==> config.mk <==
export PLATFORM = asap7
export DESIGN_NAME = serial_frame_rx_flat
export DESIGN_NICKNAME = d
export VERILOG_FILES = /design/src/rtl/serial_frame_pkg.sv /design/src/rtl/serial_frame_rx_if.sv /design/src/rtl/sipo_shift.sv /design/src/rtl/serial_frame_rx.sv /design/src/flat_wrapper.sv
export SDC_FILE = /design/constraint.sdc
export NUM_CORES = 1
export LEC_CHECK = 0
export BUFFER_PORTS_ARGS = -buffer_cell BUFx2_ASAP7_75t_R
export CAP_MARGIN = 5
export CORE_MARGIN = 1
export CORE_UTILIZATION = 50
export CORNER = BC
export CTS_BUF_LIST = BUFx4_ASAP7_75t_R BUFx8_ASAP7_75t_R BUFx16f_ASAP7_75t_R
export CTS_CLUSTER_DIAMETER = 20
export CTS_CLUSTER_SIZE = 14
export DETAILED_ROUTE_END_ITERATION = 16
export PLACE_DENSITY = 0.73
export SYNTH_ARGS = -nofsm -noshare
export SYNTH_HDL_FRONTEND = slang
export SYNTH_SLANG_ARGS = --single-unit
==> constraint.sdc <==
# times in ps, capacitances in fF
create_clock -name clk -period 175 [get_ports clk]
set_input_delay 8.75 -clock clk [delete_from_list [all_inputs] [get_ports clk]]
set_output_delay 8.75 -clock clk [all_outputs]
set_load 5 [all_outputs]
==> src/rtl/serial_frame_pkg.sv <==
// Shared types and framing constants for the serial frame receiver.
package serial_frame_pkg;

    typedef enum logic [1:0] {
        IDLE,
        DATA,
        STOP
    } rx_state_t;

    localparam logic START_BIT = 1'b0;
    localparam logic STOP_BIT  = 1'b1;

endpackage

==> src/rtl/serial_frame_rx_if.sv <==
// Parallel output port of the receiver: word, valid/ready handshake and status pulses.
interface serial_frame_rx_if #(
    parameter int WIDTH = 4
);

    logic [WIDTH-1:0] pout;
    logic             pvalid;
    logic             pready;
    logic             frame_err;
    logic             overrun;

    modport master (
        output pout,
        output pvalid,
        output frame_err,
        output overrun,
        input  pready
    );

    modport slave (
        input  pout,
        input  pvalid,
        input  frame_err,
        input  overrun,
        output pready
    );

endinterface

==> src/rtl/sipo_shift.sv <==
// Serial-in/parallel-out shift register, the receive-side mirror of the PISO.
module sipo_shift #(
    parameter int WIDTH     = 4,
    parameter bit LSB_FIRST = 1'b1
) (
    input  logic             clk,
    input  logic             rst,
    input  logic             shift_en,
    input  logic             din,
    output logic [WIDTH-1:0] q
);

    // LSB-first shifts toward bit 0 so the first bit ends up in q[0].
    always_ff @(posedge clk) begin
        if (rst) begin
            q <= '0;
        end else if (shift_en) begin
            if (LSB_FIRST) begin
                q <= {din, q[WIDTH-1:1]};
            end else begin
                q <= {q[WIDTH-2:0], din};
            end
        end
    end

endmodule

==> src/rtl/serial_frame_rx.sv <==
// Framed serial receiver: start/data/stop detection, word reassembly and valid/ready output.
module serial_frame_rx
    import serial_frame_pkg::*;
#(
    parameter int WIDTH     = 4,
    parameter bit LSB_FIRST = 1'b1
) (
    input  logic                   clk,
    input  logic                   rst,
    input  logic                   sin,
    input  logic                   bit_en,
    output logic                   busy,
    serial_frame_rx_if.master      rx_bus
);

    localparam int              CW   = $clog2(WIDTH + 1);
    localparam logic [CW-1:0]   LAST = CW'(WIDTH - 1);

    rx_state_t        state;
    rx_state_t        state_nx;
    logic [CW-1:0]    cnt;
    logic [WIDTH-1:0] shreg;
    logic             shift_en;
    logic             cnt_clr;
    logic             stop_good;
    logic             stop_bad;
    logic             commit;

    sipo_shift #(
        .WIDTH     (WIDTH),
        .LSB_FIRST (LSB_FIRST)
    ) u_sipo (
        .clk      (clk),
        .rst      (rst),
        .shift_en (shift_en),
        .din      (sin),
        .q        (shreg)
    );

    always_ff @(posedge clk) begin
        if (rst) begin
            state <= IDLE;
        end else begin
            state <= state_nx;
        end
    end

    always_comb begin
        state_nx  = state;
        shift_en  = 1'b0;
        cnt_clr   = 1'b0;
        stop_good = 1'b0;
        stop_bad  = 1'b0;
        case (state)
            IDLE: begin
                if (bit_en && sin == START_BIT) begin
                    state_nx = DATA;
                    cnt_clr  = 1'b1;
                end
            end
            DATA: begin
                if (bit_en) begin
                    shift_en = 1'b1;
                    if (cnt == LAST) begin
                        state_nx = STOP;
                    end
                end
            end
            STOP: begin
                // The stop slot always returns to IDLE; it never doubles as a start bit.
                if (bit_en) begin
                    state_nx = IDLE;
                    if (sin == STOP_BIT) begin
                        stop_good = 1'b1;
                    end else begin
                        stop_bad = 1'b1;
                    end
                end
            end
            default: state_nx = IDLE;
        endcase
    end

    always_ff @(posedge clk) begin
        if (rst) begin
            cnt <= '0;
        end else if (cnt_clr) begin
            cnt <= '0;
        end else if (shift_en) begin
            cnt <= cnt + 1'b1;
        end
    end

    assign commit = stop_good && (!rx_bus.pvalid || rx_bus.pready);

    // A same-cycle accept frees the holding register, so the new word loads without overrun.
    always_ff @(posedge clk) begin
        if (rst) begin
            rx_bus.pout      <= '0;
            rx_bus.pvalid    <= 1'b0;
            rx_bus.frame_err <= 1'b0;
            rx_bus.overrun   <= 1'b0;
        end else begin
            rx_bus.frame_err <= stop_bad;
            rx_bus.overrun   <= stop_good && rx_bus.pvalid && !rx_bus.pready;
            if (commit) begin
                rx_bus.pout   <= shreg;
                rx_bus.pvalid <= 1'b1;
            end else if (rx_bus.pvalid && rx_bus.pready) begin
                rx_bus.pvalid <= 1'b0;
            end
        end
    end

    assign busy = (state != IDLE);

endmodule
==> src/flat_wrapper.sv <==
// flat-port wrapper written by rule: the top's interface ports become plain ports
module serial_frame_rx_flat import serial_frame_pkg::*;
#(
    parameter int WIDTH     = 4,
    parameter bit LSB_FIRST = 1'b1
)
  (clk, rst, sin, bit_en, busy, rx_bus_pout, rx_bus_pvalid, rx_bus_frame_err, rx_bus_overrun, rx_bus_pready);
  serial_frame_rx_if #(.WIDTH(WIDTH)) rx_bus_i ();
  input  logic clk;
  input  logic rst;
  input  logic sin;
  input  logic bit_en;
  output logic busy;
  output wire logic [$bits(rx_bus_i.pout)-1:0] rx_bus_pout;
  output wire logic [$bits(rx_bus_i.pvalid)-1:0] rx_bus_pvalid;
  output wire logic [$bits(rx_bus_i.frame_err)-1:0] rx_bus_frame_err;
  output wire logic [$bits(rx_bus_i.overrun)-1:0] rx_bus_overrun;
  input wire logic [$bits(rx_bus_i.pready)-1:0] rx_bus_pready;
  assign rx_bus_pout = rx_bus_i.pout;
  assign rx_bus_pvalid = rx_bus_i.pvalid;
  assign rx_bus_frame_err = rx_bus_i.frame_err;
  assign rx_bus_overrun = rx_bus_i.overrun;
  assign rx_bus_i.pready = rx_bus_pready;
  serial_frame_rx #(.WIDTH(WIDTH), .LSB_FIRST(LSB_FIRST)) u_core (.clk(clk), .rst(rst), .sin(sin), .bit_en(bit_en), .busy(busy), .rx_bus(rx_bus_i));
endmodule
# Yosys cells after proc, flatten, opt, wreduce, memory -nomap -nowiden
# Index checks and enable logic that the tools add are counted.
# word_totals
regBits,16
inputBits,5
out_inout_bits,8
word_cells,47
# classes
add_sub_neg,1
n_eq_ne,7
mux,15
n_bitwise,3
n_reduce_logical,14
# op_table
cell,n
$mux 1,10
$mux 2,4
$pmux 2 s3,1
$logic_and 1x1->1,5
$ne 2x1->1 const B,2
$ne 2x2->1 const B,2
$reduce_and 4->1,1
$reduce_bool 2->1,2
$add 3x1->3 const B,1
$eq 3x2->1 const B,1
$not 1->1,3
$reduce_or 3->1,1
$eq 2x1->1 const B,1
$eq 2x2->1 const B,1
$logic_not 1->1,2
$logic_not 2->1,1
$reduce_or 2->1,1
$logic_or 1x1->1,1

# Depth between registers and ports, before layout
# Gate-level depths: netlist (run 1).
# depth
depth_word,5
mapped_depth,3
mapped_depth_nobuf,3

# Cells and area by module
# A second synthesis (run 1) with hierarchy kept.
# hier_totals
hier_cells,77
hier_area_um2,10.075
# by_module_without_submodules
module,n_inst,cells_per_inst,area_per_inst_um2,seq_area_each_um2
serial_frame_rx,1,58,7.654,3.499
sipo_shift,1,19,2.420,1.166

# Worst setup path after synthesis (run 1)
# OpenSTA, ideal clock, no wires.
# synth_path
kind,flip-flop to flip-flop
start,register u_core.state[1]
end,register u_core.rx_bus.overrun (netlist name)
setup_time_ps,15.3
t_arrival_ps,118.8
t_required_ps,159.7
path_slack_ps,40.9
path_stages_with_launch,4
n_path_buf,0
period_less_slack_ps,134.1
path_cell_list,DFFHQNx1 -> INVx1 -> AND4x2 -> AND3x1
# synth_between
elab_chain_len,4
# synth_rtl
item,line_no,text
from (decl),serial_frame_rx.sv:19,rx_state_t state;
from (signal assigned),serial_frame_rx.sv:44,state <= state_nx;
$eq 2x2->1,serial_frame_rx.sv:54,case (state)
$mux 1,serial_frame_rx.sv:54,
$logic_and 1x1->1 (2 in a row),serial_frame_rx.sv:105,rx_bus.overrun <= stop_good && rx_bus.pvalid && !rx_bus.pready;
# Every way passes these cells.
# A chain may end at the register's enable or synchronous reset.

# Final worst setup path (run 1)
# layout_path
start,register u_core.state[0]
end,register u_core.rx_bus.pout[3] (netlist name)
# layout_between
elab_chain_len,3
# layout_rtl
item,line_no,text
$eq 2x2->1,serial_frame_rx.sv:54,
$mux 1,serial_frame_rx.sv:54,
$logic_and 1x1->1,serial_frame_rx.sv:94,assign commit = stop_good && (!rx_bus.pvalid || rx_bus.pready);
# Every way passes these cells.

==> flow_summary_export.csv, run 1 <==
group,metric,value,unit
layout,nets,105,
logic_synthesis,synth.distinct_cells,21,
power_and_ir_drop,clkPwrFrac,32.1,%
grt,grt_pass1_wl,292,um
setup_path,cp_max_fo,7,
floorplan,core.rowCount,16,
layout,n_antenna_cell,0,
timing,holdWs,4.008,ps
logic_synthesis,yosysSeqAreaShare,43.54,%
clocking,cts_sinks,16,
detailed_routing,vias,725,
grt,grt-ovfl-total,0,
floorplan,die_area,43.94,um2
clocking,tritoncts,"done",
placement,dp_hpwl,133.5,um
grt,grtUsageTotal,5.289,%
floorplan,core-area,19.83,um2
grt,grt_max_degree,11,
timing,tightestPinTransition,47.43,ps
logic_synthesis,syn-instance-count,80,
clocking,cts_buffers,3,
timing,slew_headroom,85.18,%
logic_synthesis,ys_seq_elements,16,
grt,grt_pass1_vias,724,
clocking,cts.repair.resized,0,
power_and_ir_drop,pwr-share-comb,11.3,%
timing,fin_skew,1.445,ps
timing,timing.setup.tns,0,ps
run_status,status,"complete, no violations",
min_path,worstHoldStart,"sin",
placement,io_buffers,12,
floorplan,die_h,6.629,um
timing,hold_violations,0,
logic_synthesis,syn_avg_cell_area,0.1339,um2
clocking,insertion_delay,37,ps
logic_synthesis,syn-cell-area,10.72,um2
logic_synthesis,synth.net_count,85,
timing,setup_violations,0,
job,maxCapViolations,0,
logic_synthesis,yosys_warnings,1,
detailed_routing,drt_first_pass_iters,2,
detailed_routing,vias_per_cell,5.577,
power_and_ir_drop,p_leak,7.557,nW
floorplan,start_util,54.04,%
logic_synthesis,synthArstFlopShare,0,%
power_and_ir_drop,power.total,255.1,uW
timing,rsz0062_at_grt,"false",
clocking,root_buffer,"BUFx4",
floorplan,fp.dieW,6.629,um
power_and_ir_drop,swShare,23.30,%
timing,min_period_over_period,83.33,%
power_and_ir_drop,seqPwrFrac,56.6,%
setup_path,crit_path_start_kind,"flop",
setup_path,cp.required,201,ps
timing,report.final.slew_viol_count,0,
detailed_routing,drc,0,
logic_synthesis,synth_ff_type,"DFFHQNx1",
setup_path,path_class,"flop to flop",
detailed_routing,drt-initial-drc-count,18,
placement,gp_congestion,0.4692,
setup_path,r2r_slack,29,ps
timing,period_needed,145.8,ps
clocking,htree_levels,1,
clocking,clk_transition_reported_paths,14,ps
timing,max_freq,6.858,GHz
setup_path,reg2regPathDepth,3,
clocking,cts_buffer_depth,2,
min_path,hold_end,"u_core.cnt[1]$_SDFFE_PP0P_",
setup_path,worstReg2RegStart,"u_core.state[0]$_SDFFE_PP0P_",
layout,syn2layout_area_growth,21.77,%
layout,drive_gt1_share,38.78,%
power_and_ir_drop,p_sw,59.44,uW
setup_path,crit_path_end_kind,"flop",
floorplan,num_io_pins,13,
power_and_ir_drop,power-per-cell-area,19550,nW/um2
clocking,cts_setup_buffers,0,
setup_path,cp.arrival,172,ps
setup_path,r2r_end,"u_core.rx_bus.pout[3]$_SDFFE_PP0P_",
detailed_routing,wl,173,um
power_and_ir_drop,ir_worst_vdd,0.006584,V
detailed_routing,postRouteAntennaNets,0,
detailed_routing,avgRoutedWirePerCell,1.331,um
min_path,hp-class,"input pin to flop",
min_path,holdPathStages,3,
power_and_ir_drop,p_int,195.6,uW
==> stage by stage <==
stage	cells	util [%]	cell area, um2	worst slack, ps
6_report	130	65.81	13.05	29.18
3_3_place_gp	124	63.16	12.52	32.22
5_1_grt	130	65.81	13.05	24.11
4_1_cts	130	65.81	13.05	30.07
3_5_place_dp	124	63.16	12.52	31.70
2_1_floorplan	80	-	10.72	40.92
==> area by class of cell <==
| type | instances | area (um2) |
|---|---|---|
| inverter | 19 | 0.8456 |
| timing repair buffer | 16 | 1.181 |
| clock buffer | 3 | 0.3062 |
| tap | 32 | 0.9331 |
| sequential | 16 | 4.666 |
| fill | 106 | 6.780 |
| multi-input combinational | 44 | 5.118 |
==> placed cells by master (no fill, tap or decap), types with 2 or more instances in the layout <==
| master | synthesis | final |
|---|---|---|
| NOR2x1 | 5 | 5 |
| DFFHQNx1 | 16 | 16 |
| AND3x1 | 6 | 6 |
| NAND2x1 | 2 | 2 |
| INVx1 | 18 | 18 |
| AOI221x1 | 4 | 4 |
| OA31x2 | 2 | 2 |
| AND2x2 | 2 | 2 |
| OA21x2 | 4 | 4 |
| BUFx4 | 0 | 3 |
| OA211x2 | 5 | 5 |
| OR3x1 | 6 | 6 |
| BUFx2 | 0 | 15 |
==> power groups by stage <==
stage          clock network [mW]  logic (mW)  registers [mW]
2_1_floorplan                   0      0.0208           0.148
6_report                   0.0819      0.0288           0.144
3_5_place_dp                    0      0.0272           0.149
3_3_place_gp                    0      0.0271           0.149
4_1_cts                    0.0830      0.0287           0.144
5_1_grt                    0.0885      0.0299           0.144
==> Yosys cell counts (2+ instances only) <==
cell | count | area (um2)
AND2x2 | 2 | 0.1750
AND3x1 | 6 | 0.5249
AOI221x1 | 4 | 0.8165
DFFHQNx1 | 16 | 4.666
INVx1 | 18 | 0.7873
NAND2x1 | 2 | 0.1750
NOR2x1 | 5 | 0.4374
OA211x2 | 5 | 0.5832
OA21x2 | 4 | 0.4082
OA31x2 | 2 | 0.4374
OR3x1 | 6 | 0.5249
==> worst max-delay path by stage <==
stage / from / end / slack, ps / cells after the start
after global routing: u_core.state[0]$_SDFFE_PP0P_ / u_core.rx_bus.pout[3]$_SDFFE_PP0P_ / 24 / 3
final: u_core.state[0]$_SDFFE_PP0P_ / u_core.rx_bus.pout[3]$_SDFFE_PP0P_ / 29 / 3
after CTS: u_core.state[0]$_SDFFE_PP0P_ / u_core.rx_bus.pout[3]$_SDFFE_PP0P_ / 30 / 3
after floorplan: u_core.state[1]$_SDFFE_PP0P_ / u_core.rx_bus.overrun$_SDFF_PP0_ / 41 / 3
after global placement: u_core.state[0]$_SDFFE_PP0P_ / u_core.rx_bus.pout[3]$_SDFFE_PP0P_ / 32 / 3
after detailed placement: u_core.state[0]$_SDFFE_PP0P_ / u_core.rx_bus.pout[3]$_SDFFE_PP0P_ / 32 / 3
==> critical path, stage by stage (launching register included) <==
cell and delay [ps]:
DFFHQNx1 56, INVx2 20, OR5x1 42, AOI221x1 16
==> what timing repair did <==
item,4_1_cts,5_1_grt
hold buffers,3,0
endpoints found under the hold margin,6,0
endpoints found under the setup margin,0,0
==> per-layer routing <==
metal	vias up	track usage [%]	wire length, um
M6	0	0	0
M3	40	10.78	84
M7	-	0	0
M2	370	11.17	69
M4	7	2.157	15
M1	308	-	-
M5	0	1.707	5
==> kinds of logic (layout without fill, tap and decap cells) <==
group | count (synthesis) | count (layout) | share of synthesized area [%]
buf+inv | 20 | 38 | 8.707
simple gates | 27 | 27 | 23.81
flops | 16 | 16 | 43.54
compound gates | 17 | 17 | 23.95
==> flip-flops by register name, indices dropped and copies added (netlist names) <==
| register | count |
|---|---|
| u_core.rx_bus.overrun | 1 |
| u_core.rx_bus.frame_err | 1 |
| u_core.u_sipo.q | 4 |
| u_core.cnt | 3 |
| u_core.rx_bus.pout | 4 |
| u_core.state | 2 |
| u_core.rx_bus.pvalid | 1 |
No activity file was read; power rests on OpenSTA's default activity.
==> inputs of run 2 (changes only) <==
--- a/config.mk
+++ b/config.mk
@@ -8,13 +8,13 @@
 export BUFFER_PORTS_ARGS = -buffer_cell BUFx2_ASAP7_75t_R
 export CAP_MARGIN = 5
 export CORE_MARGIN = 1
-export CORE_UTILIZATION = 50
+export CORE_UTILIZATION = 49
 export CORNER = BC
 export CTS_BUF_LIST = BUFx4_ASAP7_75t_R BUFx8_ASAP7_75t_R BUFx16f_ASAP7_75t_R
 export CTS_CLUSTER_DIAMETER = 20
 export CTS_CLUSTER_SIZE = 14
 export DETAILED_ROUTE_END_ITERATION = 16
-export PLACE_DENSITY = 0.73
+export PLACE_DENSITY = 0.75
 export SYNTH_ARGS = -nofsm -noshare
 export SYNTH_HDL_FRONTEND = slang
 export SYNTH_SLANG_ARGS = --single-unit
==> constraint.sdc (replaced) <==
# times in ps, capacitances in fF
create_clock -name clk -period 130 [get_ports clk]
set_input_delay 6.5 -clock clk [delete_from_list [all_inputs] [get_ports clk]]
set_output_delay 6.5 -clock clk [all_outputs]
set_load 5 [all_outputs]
==> flow_summary_export.csv, run 2 (same netlist as run 1, synthesis figures left out) <==
group,metric,value,unit
floorplan,die_area,44.57,um2
layout,syn2layout_area_growth,32.93,%
timing,timing.setup.tns,-5.240,ps
timing,setup_ws,-3.817,ps
floorplan,fp.dieW,6.676,um
run_status,violations,"setup timing",
timing,min_period_over_period,102.9,%
layout,top_regs,"u_core.rx_bus.pout: 4 flops, u_core.u_sipo.q: 4 flops, u_core.cnt: 3 flops",
floorplan,start_util,50.27,%
timing,holdWs,1.134,ps
grt,grt_max_degree,10,
timing,slew_headroom,90.00,%
timing,rsz0062_at_grt,"true",
detailed_routing,vias,762,
timing,report.final.slew_viol_count,0,
timing,period_needed,133.8,ps
setup_path,critPathCapture,"busy",
setup_path,crit_path_start_kind,"flop",
power_and_ir_drop,p_leak,9.045,nW
layout,fill_cells,119,
timing,hold_violations,0,
min_path,hp-class,"input pin to flop",
power_and_ir_drop,ir_worst_vdd,0.01060,V
grt,grt_pass1_vias,726,
detailed_routing,drc,0,
detailed_routing,wl_m2,72,um
detailed_routing,drt-initial-drc-count,1,
detailed_routing,wl_m3,83,um
power_and_ir_drop,power.total,389.9,uW
setup_path,cp.required,124,ps
placement,io_buffers,12,
detailed_routing,avgRoutedWirePerCell,1.239,um
timing,tightestPinTransition,32.00,ps
detailed_routing,drt_first_pass_iters,2,
clocking,clk_transition_reported_paths,14,ps
clocking,cts_buffers,3,
floorplan,core-area,21.32,um2
power_and_ir_drop,power-per-cell-area,27370,nW/um2
placement,place_ws,-3.789,ps
clocking,htree_levels,1,
layout,nets,114,
timing,fin_skew,1.576,ps
layout,n_antenna_cell,0,
setup_path,cp_max_fo,4,
layout,layout_commonest_cell,"INVx1",
setup_path,r2r_slack,-1,ps
setup_path,crit_path_end_kind,"output port",
timing,max_freq,7.473,GHz
floorplan,die_h,6.676,um
grt,grt_pass1_wl,303,um
detailed_routing,wl_m4,14,um
layout,layout_common_cells,"17 x INVx1, 15 x DFFHQNx1, 13 x BUFx2, 11 x BUFx3",
timing,setup_violations,3,
floorplan,core.rowCount,17,
placement,dp_hpwl,136.3,um
clocking,cts_buffer_depth,2,
detailed_routing,wl,176,um
detailed_routing,vias_per_cell,5.366,
setup_path,cp.arrival,127,ps
clocking,tritoncts,"done",
layout,drive_gt1_share,46.30,%
setup_path,reg2regPathDepth,4,
placement,gp_congestion,0.4793,
setup_path,cp-startpoint,"u_core.state[0]$_SDFFE_PP0P_",
floorplan,num_io_pins,13,
setup_path,r2r_end,"u_core.cnt[0]$_SDFFE_PP0P_",
setup_path,worstReg2RegStart,"u_core.state[1]$_SDFFE_PP0P_",
job,maxCapViolations,0,
setup_path,path_class,"flop to output port",
grt,grt-ovfl-total,0,
clocking,insertion_delay,38,ps
detailed_routing,postRouteAntennaNets,0,
run_status,status,"complete, but fails checks",
clocking,root_buffer,"BUFx4",
grt,grtUsageTotal,5.443,%
clocking,cts_sinks,16,
run 2: cell count changes in the layout (fill, tap and decap cells not counted), sizes merged:
cell  previous run  this run
BUF             19        29
run 2: worst min path at each step:
| stage | from | endpoint | depth (start not counted) |
|---|---|---|---|
| floorplan | rst | u_core.rx_bus.pout[0]$_SDFFE_PP0P_ | 1 |
| global placement | rst | u_core.rx_bus.pout[0]$_SDFFE_PP0P_ | 2 |
| detailed placement | rst | u_core.rx_bus.pout[3]$_SDFFE_PP0P_ | 2 |
| CTS | rx_bus_pready | u_core.rx_bus.overrun$_SDFF_PP0_ | 4 |
| global route | rx_bus_pready | u_core.rx_bus.overrun$_SDFF_PP0_ | 4 |
| finish | rx_bus_pready | u_core.rx_bus.overrun$_SDFF_PP0_ | 4 |
run 2: worst max-delay path: stages, from the launching register on:
cell and delay, ps:
DFFHQNx1 47, BUFx3 19, NAND2x1 7, BUFx3 17
run 2: final cells by class:
type                    count  area (um2)  area share, %
multi-input cells          44       5.176          36.34
well taps                  34      0.9914          6.960
flip-flops and latches     16       4.680          32.86
inverters                  19      0.8602          6.039
clock buffers               4      0.4811          3.378
repair buffers             25       2.056          14.43
run 2: timing repair:
item | 4_1_cts | 5_1_grt
hold buffers | 2 | 0
setup buffers | 2 | 2
gates resized for setup | 1 | 1
pin swaps | 3 | 8
endpoints found under the setup margin | 6 | 11
endpoints found under the hold margin | 4 | 0
run 2: layer usage:
layer	share of wire (%)	global-route usage [%]	vias up
M7	0	0	-
M6	0	0	0
M5	4.0	2.587	0
M4	8.0	2.332	9
M3	47	10.63	28
M2	41	11.17	398
M1	-	-	327
run 2: metrics by stage:
stage	area, um2	util [%]	cells
2_1_floorplan	10.75	-	80
3_3_place_gp	13.14	61.63	132
3_5_place_dp	13.14	61.63	132
4_1_cts	14.01	65.73	140
5_1_grt	14.24	66.83	142
6_report	14.24	66.83	142
run 2: where the power goes:
group / leakage (nW) / internal (mW) / switching (mW)
combinational: 5.99 / 0.0228 / 0.0236
clock: 0.381 / 0.0897 / 0.0604
sequential: 2.68 / 0.191 / 0.00250
==> inputs of run 3 (changes only) <==
--- a/config.mk
+++ b/config.mk
@@ -7,14 +7,13 @@
 export LEC_CHECK = 0
 export BUFFER_PORTS_ARGS = -buffer_cell BUFx2_ASAP7_75t_R
 export CAP_MARGIN = 5
-export CORE_MARGIN = 1
 export CORE_UTILIZATION = 49
 export CORNER = BC
 export CTS_BUF_LIST = BUFx4_ASAP7_75t_R BUFx8_ASAP7_75t_R BUFx16f_ASAP7_75t_R
 export CTS_CLUSTER_DIAMETER = 20
 export CTS_CLUSTER_SIZE = 14
 export DETAILED_ROUTE_END_ITERATION = 16
-export PLACE_DENSITY = 0.75
+export PLACE_DENSITY = 0.73
 export SYNTH_ARGS = -nofsm -noshare
 export SYNTH_HDL_FRONTEND = slang
 export SYNTH_SLANG_ARGS = --single-unit
==> flow_summary_export.csv, run 3 (same netlist as run 1, synthesis figures left out) <==
group,metric,value,unit
run_status,status,"complete, but fails checks",
run_status,violations,"setup timing",
setup_path,cp.arrival,127,ps
timing,report.final.slew_viol_count,0,
detailed_routing,drt-initial-drc-count,9,
timing,tightestPinTransition,31.37,ps
detailed_routing,wl_m4,18,um
job,maxCapViolations,0,
detailed_routing,wl_m2,68,um
clocking,insertion_delay,38,ps
power_and_ir_drop,ir_worst_vdd,0.01048,V
clocking,cts_buffer_depth,2,
timing,setup_ws,-3.430,ps
timing,timing.setup.tns,-4.353,ps
timing,max_freq,7.495,GHz
timing,period_needed,133.4,ps
detailed_routing,vias_per_cell,5.507,
min_path,hp-class,"input pin to flop",
setup_path,cp_max_fo,4,
setup_path,cp-startpoint,"u_core.state[0]$_SDFFE_PP0P_",
setup_path,crit_path_end_kind,"output port",
placement,place_inst,132,
setup_path,r2r_slack,-0.5,ps
timing,setup_violations,4,
floorplan,core-area,21.32,um2
detailed_routing,wl_m3,83,um
layout,syn2layout_area_growth,31.70,%
timing,fin_skew,2.010,ps
layout,top_regs,"u_core.rx_bus.pout: 4 flops, u_core.u_sipo.q: 4 flops, u_core.cnt: 3 flops",
detailed_routing,vias,782,
floorplan,die_area,44.57,um2
floorplan,num_io_pins,13,
grt,grt_pass1_vias,760,
clocking,root_buffer,"BUFx4",
setup_path,worstReg2RegStart,"u_core.state[1]$_SDFFE_PP0P_",
placement,gp_congestion,0.4649,
timing,holdWs,0.8799,ps
detailed_routing,wl,175,um
placement,dp_hpwl,135.8,um
layout,utilization,66.21,%
layout,layout_commonest_cell,"INVx1",
setup_path,path_class,"flop to output port",
setup_path,crit_path_start_kind,"flop",
clocking,cts_sinks,16,
floorplan,core.rowCount,17,
detailed_routing,postRouteAntennaNets,0,
clocking,clk_transition_reported_paths,15,ps
timing,rsz0062_at_grt,"true",
placement,place_ws,-2.261,ps
power_and_ir_drop,power-per-cell-area,26230,nW/um2
detailed_routing,drc,0,
clocking,tritoncts,"done",
min_path,worstHoldStart,"sin",
setup_path,cp.required,124,ps
detailed_routing,drt_first_pass_iters,2,
timing,min_period_over_period,102.6,%
power_and_ir_drop,p_leak,8.859,nW
layout,layout_common_cells,"17 x INVx1, 15 x DFFHQNx1, 13 x BUFx2, 12 x BUFx3",
timing,hold_violations,0,
layout,nets,114,
grt,grt_max_degree,10,
grt,grt_pass1_wl,309,um
floorplan,start_util,50.27,%
clocking,cts_buffers,3,
floorplan,fp.dieW,6.676,um
grt,grtUsageTotal,5.585,%
placement,io_buffers,12,
clocking,htree_levels,1,
layout,drive_gt1_share,46.30,%
floorplan,die_h,6.676,um
layout,stdcell_count,142,
grt,grt-ovfl-total,0,
layout,n_antenna_cell,0,
timing,slew_headroom,90.20,%
detailed_routing,avgRoutedWirePerCell,1.232,um
## run 3: final cells by class
class	instances	area, um2
clock buffers	4	0.4082
fillers	115	7.203
inverters	19	0.8602
multi-input cells	44	5.176
flip-flops and latches	16	4.680
well taps	34	0.9914
repair buffers	25	1.997
## run 3: path summary, 6_finish.rpt
kind	cells after the start	end
min	3	u_core.cnt[0]$_SDFFE_PP0P_
max	3	busy
min reg2reg	1	u_core.rx_bus.pout[1]$_SDFFE_PP0P_
max reg2reg	4	u_core.cnt[1]$_SDFFE_PP0P_
## run 3: critical path: stages, from the launching register on
cell      delay [ps]
DFFHQNx1          46
BUFx3             19
NAND2x1            7
BUFx3             17
## run 3: per-stage QoR
step / instance area, um2 / power (mW)
after floorplan: 10.75 / 0.2272
after global placement: 13.14 / 0.2396
after detailed placement: 13.14 / 0.2401
after CTS: 13.94 / 0.3685
after global routing: 14.11 / 0.3786
final: 14.11 / 0.3702
## run 3: report_power, final
part | total [mW] | leakage, nW | internal (mW) | switching [mW]
Sequential | 0.193 | 2.68 | 0.191 | 0.00243
Clock | 0.131 | 0.304 | 0.0734 | 0.0580
Combinational | 0.0454 | 5.88 | 0.0218 | 0.0236
## run 3: timing repair
action                                  4_1_cts  5_1_grt
setup buffers                                 2        2
endpoints found under the hold margin         4        0
hold buffers                                  2        0
resized for setup                             2        0
pin swaps                                     4        4
endpoints found under the setup margin        2       11
## run 3: per-layer routing
metal / share of wire, % / up-vias / global-route usage [%]
M7: 0 / - / 0
M2: 39 / 400 / 11.40
M5: 3.4 / 0 / 2.488
M4: 10 / 12 / 2.915
M1: - / 327 / -
M3: 47 / 43 / 10.71
M6: 0 / 0 / 0
